File: src/rtl/servo_pwm.sv
// servo_pwm: framed servo PWM generator with one-deep command buffer and tick-paced position slewing
module servo_pwm #(
  parameter int FRAME_CYCLES = 2000000,
  parameter int MIN_PULSE    = 100000,
  parameter int STEP_CYCLES  = 392,
  parameter int RESET_POS    = 128
) (
  input  logic       clk,
  input  logic       rst,
  input  logic       sclk_in,
  input  logic [7:0] cmd_pos,
  input  logic       cmd_valid,
  output logic       cmd_ready,
  output logic       pwm,
  output logic       frame_start,
  output logic [7:0] cur_pos,
  output logic       at_target
);
  localparam logic [20:0] LAST    = 21'(FRAME_CYCLES - 1);
  localparam logic [20:0] W_RST   = 21'(MIN_PULSE + RESET_POS * STEP_CYCLES);
  localparam logic [7:0]  POS_RST = 8'(RESET_POS);
  logic [20:0] cnt_q, cnt_d, w_q, w_d;
  logic [7:0]  pend_q, pend_d, target_q, target_d, pos_q, pos_d;
  logic        pwm_q, pwm_d, fs_q, fs_d, ready_q, ready_d, pend_v_q, pend_v_d, sclk_q;
  logic        wrap, tick, accept;
  // next-state: frame timing, width latch at frame end, command hand-off and slewing toward the pre-update target
  always_comb begin
    wrap     = cnt_q == LAST;
    cnt_d    = wrap ? '0 : cnt_q + 21'd1;
    w_d      = wrap ? 21'(MIN_PULSE + int'(pos_q) * STEP_CYCLES) : w_q;
    pwm_d    = cnt_q < w_q;
    fs_d     = cnt_q == '0;
    accept   = cmd_valid & ready_q;
    pend_d   = accept ? cmd_pos : pend_q;
    pend_v_d = accept | (pend_v_q & ~wrap);
    target_d = (wrap & pend_v_q) ? pend_q : target_q;
    ready_d  = ~pend_v_d;
    tick     = sclk_in & ~sclk_q;
    pos_d    = (~tick | (pos_q == target_q)) ? pos_q : (pos_q < target_q) ? pos_q + 8'd1 : pos_q - 8'd1;
  end
  // state registers; reset parks the servo mid-travel and holds the command port closed
  always_ff @(posedge clk or posedge rst) begin
    if (rst) begin
      cnt_q    <= '0;
      w_q      <= W_RST;
      pwm_q    <= 1'b0;
      fs_q     <= 1'b0;
      ready_q  <= 1'b0;
      pend_v_q <= 1'b0;
      pend_q   <= '0;
      target_q <= POS_RST;
      pos_q    <= POS_RST;
      sclk_q   <= 1'b0;
    end else begin
      cnt_q    <= cnt_d;
      w_q      <= w_d;
      pwm_q    <= pwm_d;
      fs_q     <= fs_d;
      ready_q  <= ready_d;
      pend_v_q <= pend_v_d;
      pend_q   <= pend_d;
      target_q <= target_d;
      pos_q    <= pos_d;
      sclk_q   <= sclk_in;
    end
  end
  assign cmd_ready   = ready_q;
  assign pwm         = pwm_q;
  assign frame_start = fs_q;
  assign cur_pos     = pos_q;
  assign at_target   = pos_q == target_q;
endmodule

File: config.mk
export PLATFORM = ihp-sg13g2
export DESIGN_NAME = servo_pwm
export DESIGN_NICKNAME = d
export VERILOG_FILES = /design/src/rtl/servo_pwm.sv
export SDC_FILE = /design/constraint.sdc
export NUM_CORES = 1
export LEC_CHECK = 0
export BUFFER_PORTS_ARGS = -buffer_cell sg13g2_buf_2
export CORE_MARGIN = 18
export CORE_UTILIZATION = 40
export DETAILED_ROUTE_END_ITERATION = 7
export SYNTH_ARGS = -nofsm -noshare
export SYNTH_HDL_FRONTEND = slang
export SYNTH_SLANG_ARGS = --single-unit
File: constraint.sdc
create_clock -name clk -period 2.57 [get_ports clk]
set_input_delay 0.771 -clock clk [delete_from_list [all_inputs] [get_ports clk]]
set_output_delay 0.771 -clock clk [all_outputs]
set_load 0.02 [all_outputs]
* Word level (Yosys, flattened, before mapping) *
Cells that the tools add are included.

word-level totals
  register bits = 71
  input bits = 12
  logic and storage cells = 32

operators by class
  bitwise gates (word level) = 10
  reduce and logical (&&, ||, !) cells = 1
  multiply operators = 1
  equality and inequality tests = 2
  add/sub/neg operators = 4
  mux-type cells = 2
  magnitude comparators = 2

operator list
  kind                                                                  number
  21-bit by 1-bit adder with 21-bit output (second input constant)      1
  21-bit == test (second input constant)                                1
  21-bit zero test                                                      1
  21-bit less-than comparator                                           1
  21-bit 2-to-1 mux                                                     1
  17-bit by 17-bit adder with 18-bit output (first input constant)      1
  8-bit by 6-bit multiplier with 14-bit output (second input constant)  1
  8-bit by 1-bit adder with 8-bit output (second input constant)        1
  8-bit == test                                                         1
  8-bit less-than comparator                                            1
  8-bit 2-to-1 mux                                                      1
  8-bit by 1-bit subtractor with 8-bit output (second input constant)   1
  1-bit AND                                                             4
  1-bit NOT                                                             4
  1-bit bitwise OR                                                      2

* Depth between registers and ports, before layout *
Gate-level depths: netlist of the first run.

  word-level depth = 5
  mapped depth = 13
  mapped depth without buffers = 9

* Least setup slack after synthesis of the first run *
Ideal clock, no wire load.

  kind = register to output
  start point = register pos_q[4], in the netlist cur_pos[4]
  end point = output port at_target
  path slack = 0.677 ns
  data required time = 1.799 ns
  arrival = 1.122 ns
  stages on the path, launching flop included = 7
  buffers on the path = 3
  path through = dfrbpq_1 -> buf_2 -> buf_2 -> buf_1 -> xnor2_1 -> nand3_1 -> nor3_1

on the way
  word-level cells in the longest chain between the ends = 1

RTL lines
  item                      line  text
  start: declaration        23    logic [7:0] pend_q, pend_d, target_q, target_d, pos_q, pos_d;
  start signal: assignment  63    pos_q <= pos_d;
  8-bit == test             71    assign at_target = pos_q == target_q;
  end: declaration          17    output logic at_target

Every way passes these cells.

* Worst setup path in the final report of the first run *
  start point = register pos_q[3], in the netlist cur_pos[3]
  end point = output port at_target

Same word-level chain as after synthesis.

==> out/metrics.cfg, run 1 <==
[outcome]
outcome = finished with violations
violations = max-fanout violations

[logic_synthesis]
ys_warn_count = 1
synth.cell_area_um2 = 7604
synth_nets = 523
synth_area_leaders = dfrbpq_1, xnor2_1, nand2_1
ys_seq_area_share_pct = 41.88
synth_cell_type_count = 29
synth.top_cell.area_share_pct = 41.88
synth_seq_cells = 65
synth.largest_area_cell = dfrbpq_1
syn_avg_cell_area_um2 = 14.88
syn-instance-count = 511

[cts]
cts_hold_buffers = 0
cts_setup_buffers = 0
path_clk_slew_ns = 0.03
cts_max_level = 4
cts_root_buffer = buf_4
clock_latency_ns = 0.33
cts_inserted_buffers = 17
clock_path_buffers = 2
cts.sinks = 65
cts_tree = done
cts_resized = 0

[worst_hold_path]
hold_path_class = register to register

[detailed_routing]
vias = 3634
drtIter0Drc = 217
routed_via_density = 6.443
wirelength_um = 13620
wl_metal2_um = 7089
drc_errors = 0
wl_per_cell_um = 24.15
drtAntennaViolNets = 0
wl_metal3_um = 5938
dr_wl_metal4_um = 593
drt_pass1_iterations = 4

[power_and_ir_drop]
pwr_density_cell_nw_per_um2 = 497.4
p_sw_w = 0.001476
switching_share_pct = 36.16
p_seq_share_pct = 37.0
finalPower_w = 0.004082
intPower_w = 0.002605
p_clk_share_pct = 19.7
p_leak_nw = 690.1
ir_worst_vdd_uv = 9018
combPwrFrac_pct = 43.3

[job]
maxCapViolCount = 0

[critical_path]
crit_arrival_ns = 1.46
crit_type = register to output pin
start_kind = register
endpoint_kind = output pin
cp.required_ns = 1.80
path_max_fanout = 8

[floorplan]
core-area_um2 = 18680
die_h_um = 173.9
dieArea_um2 = 30230
initial_utilization_pct = 40.71
fp.dieW_um = 173.9
ios = 24
tap-cell-count = 0
fp-row-count = 36

[timing]
tns_ns = 0
finalSetupViolations = 0
hold_viol = 0
fin_crit_sh_pct = 86.94
post-route-min-period_ns = 2.234
fmax_mhz = 447.6
rsz0062_at_grt = no
fin_skew_ns = 0.005933
worst_pin_slew_ns = 0.4142
drv_fanout = 1
relSlewSlack_pct = 83.48
final_max_slew_viol_count = 0

[global_route]
grt_pass1_wl_um = 22330
grt_pass1_vias = 3619
grt_max_degree = 17
grt_antenna_before_repair = 0
grt_util_all_layers_pct = 6.274
gr-total-overflow = 0

[finish]
fin_nets = 563
postLayoutCoreUtil_pct = 43.93
area_growth_pct = 7.922
drive_gt1_share_pct = 7.447
num_antenna_cells = 0

[place]
io_buffers = 23
gp_congestion = 0.5057
dp_hpwl_um = 10250

[cells in the mapped netlist]
master and number:
and4_1 3, buf_4 2, nor4_1 6, a21o_1 10
nor2b_1 11, buf_2 8, buf_16 1, nor3_1 15
o21ai_1 48, xor2_1 8, nand2_1 60, or2_1 8
and3_1 2, inv_1 23, buf_1 31, a221oi_1 12
nand4_1 9, nor2_1 39, a21oi_2 1, dfrbpq_1 65
nand2b_1 12, a21oi_1 21, and2_1 14, nand3_1 22
or3_1 1, a22oi_1 16, mux2_1 20, nand3b_1 2
xnor2_1 41
[cell families (layout without fill, tap and decap cells)]
group | after synthesis | in the layout | synth area share [%]
compound gates | 108 | 108 | 14.67
xor+xnor | 49 | 49 | 9.354
buf+inv | 65 | 118 | 6.538
flops | 65 | 65 | 41.88
mux | 20 | 20 | 4.773
simple gates | 204 | 204 | 22.79
[metal layers]
layer	up-vias	share of wire, %	track usage [%]
Metal1	1885	-	-
Metal2	1650	52	16.31
Metal3	99	44	9.519
Metal4	0	4.4	0.08930
Metal5	-	0	0
[flip-flops by register name (all words and copies together) (netlist names)]
register     count
pend_q           8
target_q         8
cnt_q           21
pend_v_q         1
cur_pos          8
cmd_ready        1
sclk_q           1
frame_start      1
pwm              1
w_q             15
[power groups by stage]
| stage | combinational (W) | sequential [W] | clock (W) |
|---|---|---|---|
| after floorplan | 0.00140 | 0.00151 | 0 |
| after global placement | 0.00173 | 0.00152 | 0 |
| after detailed placement | 0.00174 | 0.00153 | 0 |
| after CTS | 0.00174 | 0.00151 | 0.000820 |
| after global routing | 0.00194 | 0.00152 | 0.000865 |
| final | 0.00177 | 0.00151 | 0.000805 |
[worst max-delay path, cell delays in order (launching register included)]
cell and delay [ns]:
dfrbpq_1 0.22, buf_1 0.17, buf_1 0.20, xnor2_1 0.13, nand4_1 0.10, nor3_1 0.18
buf_2 0.15
[per-stage QoR]
step                std cells  worst slack (ns)  hold slack (ns)  cell area [µm²]
floorplan                 511            0.4535           0.2575             7604
global placement          532            0.5022           0.2720             7733
detailed placement        532            0.4895           0.2739             7733
CTS                       564            0.3189           0.2877             8207
global route              564            0.2073           0.3002             8207
finish                    564            0.3357           0.2790             8207
[final cells by class]
class,instances,area (µm²)
inverter,23,125.2
fill,1155,10470
clock inverter,15,81.65
timing repair buffer,63,500.8
sequential,65,3184
multi-input combinational,381,3923
clock buffer,17,391.9
[path summary, 6_finish.rpt]
kind	cells past startpoint	slack (ns)	endpoint	startpoint
worst min register to register	1	0.28	target_q[7]$_DFFE_PP1P_	pend_q[7]$_DFFE_PP0P_
worst min-delay path	1	0.28	target_q[7]$_DFFE_PP1P_	pend_q[7]$_DFFE_PP0P_
min in group asynchronous	2	0.78	cnt_q[18]$_DFF_PP0_	rst
worst max register to register	10	0.45	w_q[16]$_DFFE_PP0P_	cur_pos[7]$_DFFE_PP1N_
worst max-delay path	6	0.34	at_target	cur_pos[3]$_DFFE_PP0N_
max in group asynchronous	4	1.28	cur_pos[0]$_DFFE_PP0N_	rst
[placed cells by master, fill, tap and decap left out, drive strengths merged]
master	Yosys	layout
xor2	8	8
or3	1	1
mux2	20	20
nand3b	2	2
and3	2	2
a21o	10	10
nand3	22	22
nand2	60	60
xnor2	41	41
nand2b	12	12
nand4	9	9
or2	8	8
nor4	6	6
a22oi	16	16
nor2	39	39
nor3	15	15
dfrbpq	65	65
inv	23	38
a21oi	22	22
buf	42	80
a221oi	12	12
and4	3	3
o21ai	48	48
nor2b	11	11
and2	14	14
(Power assumes the default switching activity.)
==> run 2, diff against run 1 <==
BUFFER_PORTS_ARGS = default   (was -buffer_cell sg13g2_buf_2)
CELL_PAD_IN_SITES_DETAIL_PLACEMENT = 0   (was default)
CELL_PAD_IN_SITES_GLOBAL_PLACEMENT = 2   (was default)
DONT_BUFFER_PORTS = 1   (was default)
PLACE_DENSITY_LB_ADDON = 0.1   (was default)
==> run 2 against run 1 <==
Net effect: the run still ends with max-fanout violations unresolved; sequential cell count is the same; fmax down 3.2%; clock-buffer cell count unchanged; power is 0.29% higher; critical path type unchanged; global-route usage increased by 0.41 points; first-iteration DRC count is 23% lower; combinational power hardly changed.
==> out/metrics.cfg, run 2 (synthesized netlist as in run 1, its figures left out) <==
[outcome]
outcome = finished with violations
violations = max-fanout violations

[critical_path]
rr_endpoint = w_q[12]$_DFFE_PP0P_
ff2ff_setup_slack_ns = 0.43  ; -0.02 ns
crit_type = register to output pin
endpoint_kind = output pin
crit_arrival_ns = 1.54  ; +0.08 ns
cpMostUsedCell = buf_1
worstPathCellList = buf_1 > buf_1 > xnor2_1 > nand4_1 > nor3_1
cp.required_ns = 1.80  ; about the same
start_kind = register
cp_slowest_stage_delay_ns = 0.35  ; +0.13 ns
startpoint = cur_pos[3]$_DFFE_PP0N_
reg2reg_depth = 10  ; unchanged
path_max_fanout = 8  ; unchanged
r2r_start = cur_pos[2]$_DFFE_PP0N_
cp_slowest_cell = nor3_1

[cts]
cts_tree = done
clock_latency_ns = 0.33  ; about the same
cts_setup_buffers = 0  ; unchanged
cts_max_level = 4  ; unchanged
path_clk_slew_ns = 0.03  ; about the same
cts_inserted_buffers = 17  ; unchanged
cts_resized = 0  ; unchanged
cts_root_buffer = buf_4
cts_hold_buffers = 0  ; unchanged
clock_path_buffers = 2  ; unchanged
cts.sinks = 65  ; unchanged

[finish]
fin_nets = 547  ; -2.8%
area_growth_pct = 5.870
largest_register_ffs = 21  ; unchanged
final_area_um2 = 8050  ; -1.9%
n_fill_cell = 1178  ; +2.0%
num_antenna_cells = 0  ; unchanged
top_register = cnt_q
layout_commonest_cell = dfrbpq_1
reg.largest.list = cnt_q x21, w_q x15
drive_gt1_share_pct = 3.650  ; -3.8 points
final_cell_mix = dfrbpq_1, nand2_1, o21ai_1, buf_1, xnor2_1

[timing]
hold_viol = 0  ; unchanged
post-route-min-period_ns = 2.309  ; +0.07498 ns
rsz0062_at_grt = no
drv_fanout = 1  ; unchanged
final_max_slew_viol_count = 0  ; unchanged
tns_ns = 0  ; unchanged
fmax_mhz = 433.0  ; -3.2%
fin_crit_sh_pct = 89.86  ; +2.9 points
finalSetupViolations = 0  ; unchanged
fin_skew_ns = 0.006449  ; +0.0005163 ns
relSlewSlack_pct = 79.84  ; -3.6 points
worst_pin_slew_ns = 0.5054  ; +0.09122 ns

[floorplan]
initial_utilization_pct = 40.71  ; unchanged
fp.dieW_um = 173.9  ; unchanged
core-area_um2 = 18680  ; unchanged
fp-row-count = 36  ; unchanged
tap-cell-count = 0  ; unchanged
die_h_um = 173.9  ; unchanged
dieArea_um2 = 30230  ; unchanged
ios = 24  ; unchanged

[detailed_routing]
drtAntennaViolNets = 0  ; unchanged
drt_pass1_iterations = 4  ; unchanged
wl_per_cell_um = 26.57  ; +10%
wirelength_um = 14560  ; +6.9%
routed_via_density = 6.507  ; +0.99%
drc_errors = 0  ; unchanged
vias = 3566  ; -1.9%
drtIter0Drc = 167  ; -23%

[place]
post_dp_cell_area_um2 = 7577  ; -2.0%
io_buffers = 0  ; -100%
gp_congestion = 0.4605  ; -8.9%
dp_hpwl_um = 11240  ; +9.6%

[worst_hold_path]
hold_path_class = register to register
hold_end = w_q[3]$_DFFE_PP0P_
hp-start = w_q[3]$_DFFE_PP0P_
holdPathStages = 2  ; +1

[power_and_ir_drop]
pwr_density_cell_nw_per_um2 = 508.6  ; +2.2%
p_leak_nw = 693.4  ; +0.48%
ir_worst_vdd_uv = 8896  ; -1.4%

[global_route]
grt_pass1_wl_um = 23360  ; +4.6%
gr-total-overflow = 0  ; unchanged
grt_max_degree = 17  ; unchanged
grt_util_all_layers_pct = 6.688  ; +0.41 points
grt_antenna_before_repair = 0  ; unchanged
grt_pass1_vias = 3583  ; -0.99%

[job]
maxCapViolCount = 0  ; unchanged

## run 2: report_power, final
group	internal, W	switching (W)
combinational	0.000662	0.00113
clock	0.000485	0.000310
sequential	0.00144	0.0000622
## run 2: critical path, delay by kind of cell (launching register included)
family / cells / cell delay [ns]
buffers and inverters: 2 / 0.35
and+or+nand+nor: 2 / 0.45
xor gates and xnor gates: 1 / 0.13
DFF: 1 / 0.27
## run 2: metal layers
metal	track usage, %	wire length (µm)
Metal5	0	0
Metal4	0	135
Metal3	10.26	6226
Metal2	17.34	8196
## run 2: layout make-up
| type | instances | area [µm²] | share of cell area [%] |
|---|---|---|---|
| timing repair buffer | 47 | 344.7 | 4.282 |
| clock inverter | 15 | 81.65 | 1.014 |
| inverter | 23 | 125.2 | 1.555 |
| multi-input combinational | 381 | 3923 | 48.73 |
| sequential | 65 | 3184 | 39.55 |
| clock buffer | 17 | 391.9 | 4.868 |
## run 2: metrics by stage
| step | setup WS [ns] | std cells | hold WS [ns] | total power [W] | util, % |
|---|---|---|---|---|---|
| after floorplan | 0.4535 | 511 | 0.2575 | 0.002913 | - |
| after detailed placement | 0.4388 | 516 | 0.2782 | 0.003303 | 40.56 |
| final | 0.2607 | 548 | 0.2837 | 0.004094 | 43.09 |
| after global placement | 0.4808 | 516 | 0.2725 | 0.003309 | 40.56 |
| after global routing | 0.08456 | 548 | 0.3033 | 0.004394 | 43.09 |
| after CTS | 0.2137 | 548 | 0.2873 | 0.004119 | 43.09 |
## run 2: worst max-delay path by stage
stage	cells after the start	to	slack (ns)
2_1_floorplan	1	cmd_ready$_DFF_PP0_	0.45
3_3_place_gp	10	w_q[12]$_DFFE_PP0P_	0.48
3_5_place_dp	10	w_q[12]$_DFFE_PP0P_	0.44
4_1_cts	5	at_target	0.21
5_1_grt	5	at_target	0.08
6_report	5	at_target	0.26
==> run 3, diff against run 2 <==
ABC_AREA = 1   (was default)
SLEW_MARGIN = 15   (was default)
==> run 3 against run 2 <==
Net effect: the flow still finishes with violations (max-fanout violations); non-clock buffer count decreased by 22; sequential cell count unchanged; routed wire length decreased by 17%; sequential power increased by 7%; critical path type unchanged; largest power group unchanged; highest routed layer unchanged.
==> out/metrics.cfg, run 3 <==
[outcome]
outcome = finished with violations
violations = max-fanout violations

[logic_synthesis]
yosys.area_share.simple_pct = 25.76  ; +3.0 points
synth_xor_area_share_pct = 8.168  ; -1.2 points
syn_avg_cell_area_um2 = 14.59  ; -1.9%
synth.cell_area_um2 = 6931  ; -8.9%
synth_compound_area_share_pct = 9.419  ; -5.2 points
synth_nets = 487  ; -6.9%
synth_comb_area_leader = simple AND/OR/NAND/NOR gates
synth.largest_area_cell = dfrbpq_1
yosys-top-cells-count = nand2_1, dfrbpq_1, inv_1
ys_seq_area_share_pct = 45.94  ; +4.1 points
synth.top_cell.area_share_pct = 45.94  ; +4.1 points
synth_area_leaders = dfrbpq_1, nand2_1, xnor2_1
syn-instance-count = 475  ; -7.0%
synth_cell_type_count = 29  ; unchanged
synth-main-ff-cell = dfrbpq_1
synth_seq_cells = 65  ; unchanged
yosysMostFrequentCell = nand2_1
synth.area.mux_share_pct = 3.927  ; -0.85 points
ys_warn_count = 1  ; unchanged

[timing]
worst_pin_slew_ns = 0.5331  ; +0.02774 ns
relSlewSlack_pct = 78.74  ; -1.1 points
post-route-min-period_ns = 2.357  ; +0.04737 ns
drv_fanout = 1  ; unchanged
fmax_mhz = 424.3  ; -2.0%
final_max_slew_viol_count = 0  ; unchanged
finalSetupViolations = 0  ; unchanged
hold_ws_ns = 0.2701  ; -0.01357 ns
fin_crit_sh_pct = 91.70  ; +1.8 points
tns_ns = 0  ; unchanged
hold_viol = 0  ; unchanged
fin_skew_ns = 0.007472  ; +0.001023 ns
rsz0062_at_grt = no
setup_slack_ns = 0.2133  ; -0.04736 ns

[cts]
cts_inserted_buffers = 17  ; unchanged
clock_latency_ns = 0.33  ; about the same
cts_resized = 0  ; unchanged
cts_max_level = 4  ; unchanged
cts_tree = done
clock_path_buffers = 2  ; unchanged
cts_hold_buffers = 0  ; unchanged
path_clk_slew_ns = 0.04  ; about the same
cts_setup_buffers = 0  ; unchanged
cts_root_buffer = buf_4
cts.sinks = 65  ; unchanged

[place]
dp_hpwl_um = 9448  ; -16%
gp_congestion = 0.4655  ; +1.1%
io_buffers = 0  ; unchanged
pre_cts_ws_ns = 0.3893  ; -0.04948 ns

[detailed_routing]
wl_metal3_um = 4939  ; -21%
drtAntennaViolNets = 0  ; unchanged
vias = 3058  ; -14%
dr_wl_metal4_um = 60  ; -56%
wl_metal2_um = 7094  ; -13%
wl_per_cell_um = 23.30  ; -12%
wirelength_um = 12090  ; -17%
drtIter0Drc = 147  ; -12%
drt_pass1_iterations = 4  ; unchanged
routed_via_density = 5.892  ; -9.5%
drc_errors = 0  ; unchanged

[floorplan]
tap-cell-count = 0  ; unchanged
dieArea_um2 = 28100  ; -7.1%
fp-row-count = 34  ; -5.6%
ios = 24  ; unchanged
fp.dieW_um = 167.6  ; -3.6%
initial_utilization_pct = 41.15  ; +0.45 points
core-area_um2 = 16840  ; -9.8%
die_h_um = 167.6  ; -3.6%

[finish]
final_cell_mix = nand2_1, inv_1, dfrbpq_1, nor2_1, xnor2_1
layout_commonest_cell = nand2_1
num_antenna_cells = 0  ; unchanged
top_register = cnt_q
reg.largest.list = cnt_q x21, w_q x15
n_fill_cell = 1063  ; -9.8%
area_growth_pct = 7.644
fin_nets = 518  ; -5.3%
postLayoutCoreUtil_pct = 44.30  ; +1.2 points
largest_register_ffs = 21  ; unchanged
drive_gt1_share_pct = 8.092  ; +4.4 points

[global_route]
grt_antenna_before_repair = 0  ; unchanged
grt_max_degree = 17  ; unchanged
grt_util_all_layers_pct = 6.314  ; -0.37 points
grt_pass1_wl_um = 20170  ; -14%
grt_pass1_vias = 3202  ; -11%
gr-total-overflow = 0  ; unchanged

[critical_path]
cp.required_ns = 1.80  ; about the same
crit_arrival_ns = 1.59  ; +0.05 ns
cp_slowest_stage_delay_ns = 0.29  ; -0.06 ns
cp_top_family = simple AND/OR/NAND/NOR gates
cpMostUsedCell = o21ai_1
cp_slowest_cell = dfrbpq_1
path_max_fanout = 8  ; unchanged
worstPathCellList = inv_2 > o21ai_1 > nor3_1 > o21ai_1 > nor2_1 > nand4_1 > inv_1
endpoint_kind = output pin
crit_buf_inv = 2  ; unchanged
crit_type = register to output pin
start_kind = register

[job]
maxCapViolCount = 0  ; unchanged

[power_and_ir_drop]
p_leak_nw = 613.2  ; -12%
pwr_density_cell_nw_per_um2 = 551.7  ; +8.5%
ir_worst_vdd_uv = 4807  ; -46%

[worst_hold_path]
hold_path_class = register to register

[run 3: path summary, 6_finish.rpt]
check	end	cells after the start	from	slack [ns]
min reg2reg	cnt_q[0]$_DFF_PP0_	1	cnt_q[0]$_DFF_PP0_	0.27
max	at_target	7	cur_pos[6]$_DFFE_PP0N_	0.21
min in group asynchronous	cmd_ready$_DFF_PP0_	1	rst	0.69
max reg2reg	cur_pos[7]$_DFFE_PP1N_	18	cur_pos[6]$_DFFE_PP0N_	0.40
max in group asynchronous	cnt_q[7]$_DFF_PP0_	4	rst	1.29
min	cnt_q[0]$_DFF_PP0_	1	cnt_q[0]$_DFF_PP0_	0.27
[run 3: where the power goes]
part	internal [W]	switching (W)	total, W
clock network	0.000486	0.000310	0.000797
registers	0.00151	0.0000907	0.00160
logic	0.000698	0.00102	0.00172
total	0.00269	0.00143	0.00412
[run 3: cell type report]
class | instances | area [µm²] | area share (%)
multi-input combinational | 336 | 3277 | 43.92
sequential | 65 | 3184 | 42.68
clock buffer | 17 | 391.9 | 5.253
inverter | 61 | 342.9 | 4.596
timing repair buffer | 25 | 183.3 | 2.456
clock inverter | 15 | 81.65 | 1.094
[run 3: worst register-to-register path: cells and delay by family, from the launching register on]
family	cells	stage delay (ns)
and+or+nand+nor	13	1.17
AOI/OAI and AO/OA	3	0.31
buffers and inverters	2	0.29
DFF	1	0.29
[run 3: cell families after synthesis]
family | count (synthesis)
and+or+nand+nor | 213
DFF | 65
muxes | 15
buffers and inverters | 74
AOI/OAI and AO/OA | 69
xor gates and xnor gates | 39
[run 3: metal layers]
metal   vias to the layer above  global-route usage (%)  part of all wire [%]
Metal2                     1369                   16.91                    59
Metal4                        0                       0                  0.50
Metal5                        -                       0                     0
Metal3                       18                   9.278                    41
Metal1                     1671                       -                     -
[run 3: metrics by stage]
| step | instances | total power (W) | cell area (µm²) |
|---|---|---|---|
| floorplan | 475 | 0.003071 | 6931 |
| global placement | 487 | 0.003351 | 6987 |
| detailed placement | 487 | 0.003352 | 6987 |
| CTS | 519 | 0.004165 | 7461 |
| global route | 519 | 0.004467 | 7461 |
| finish | 519 | 0.004116 | 7461 |
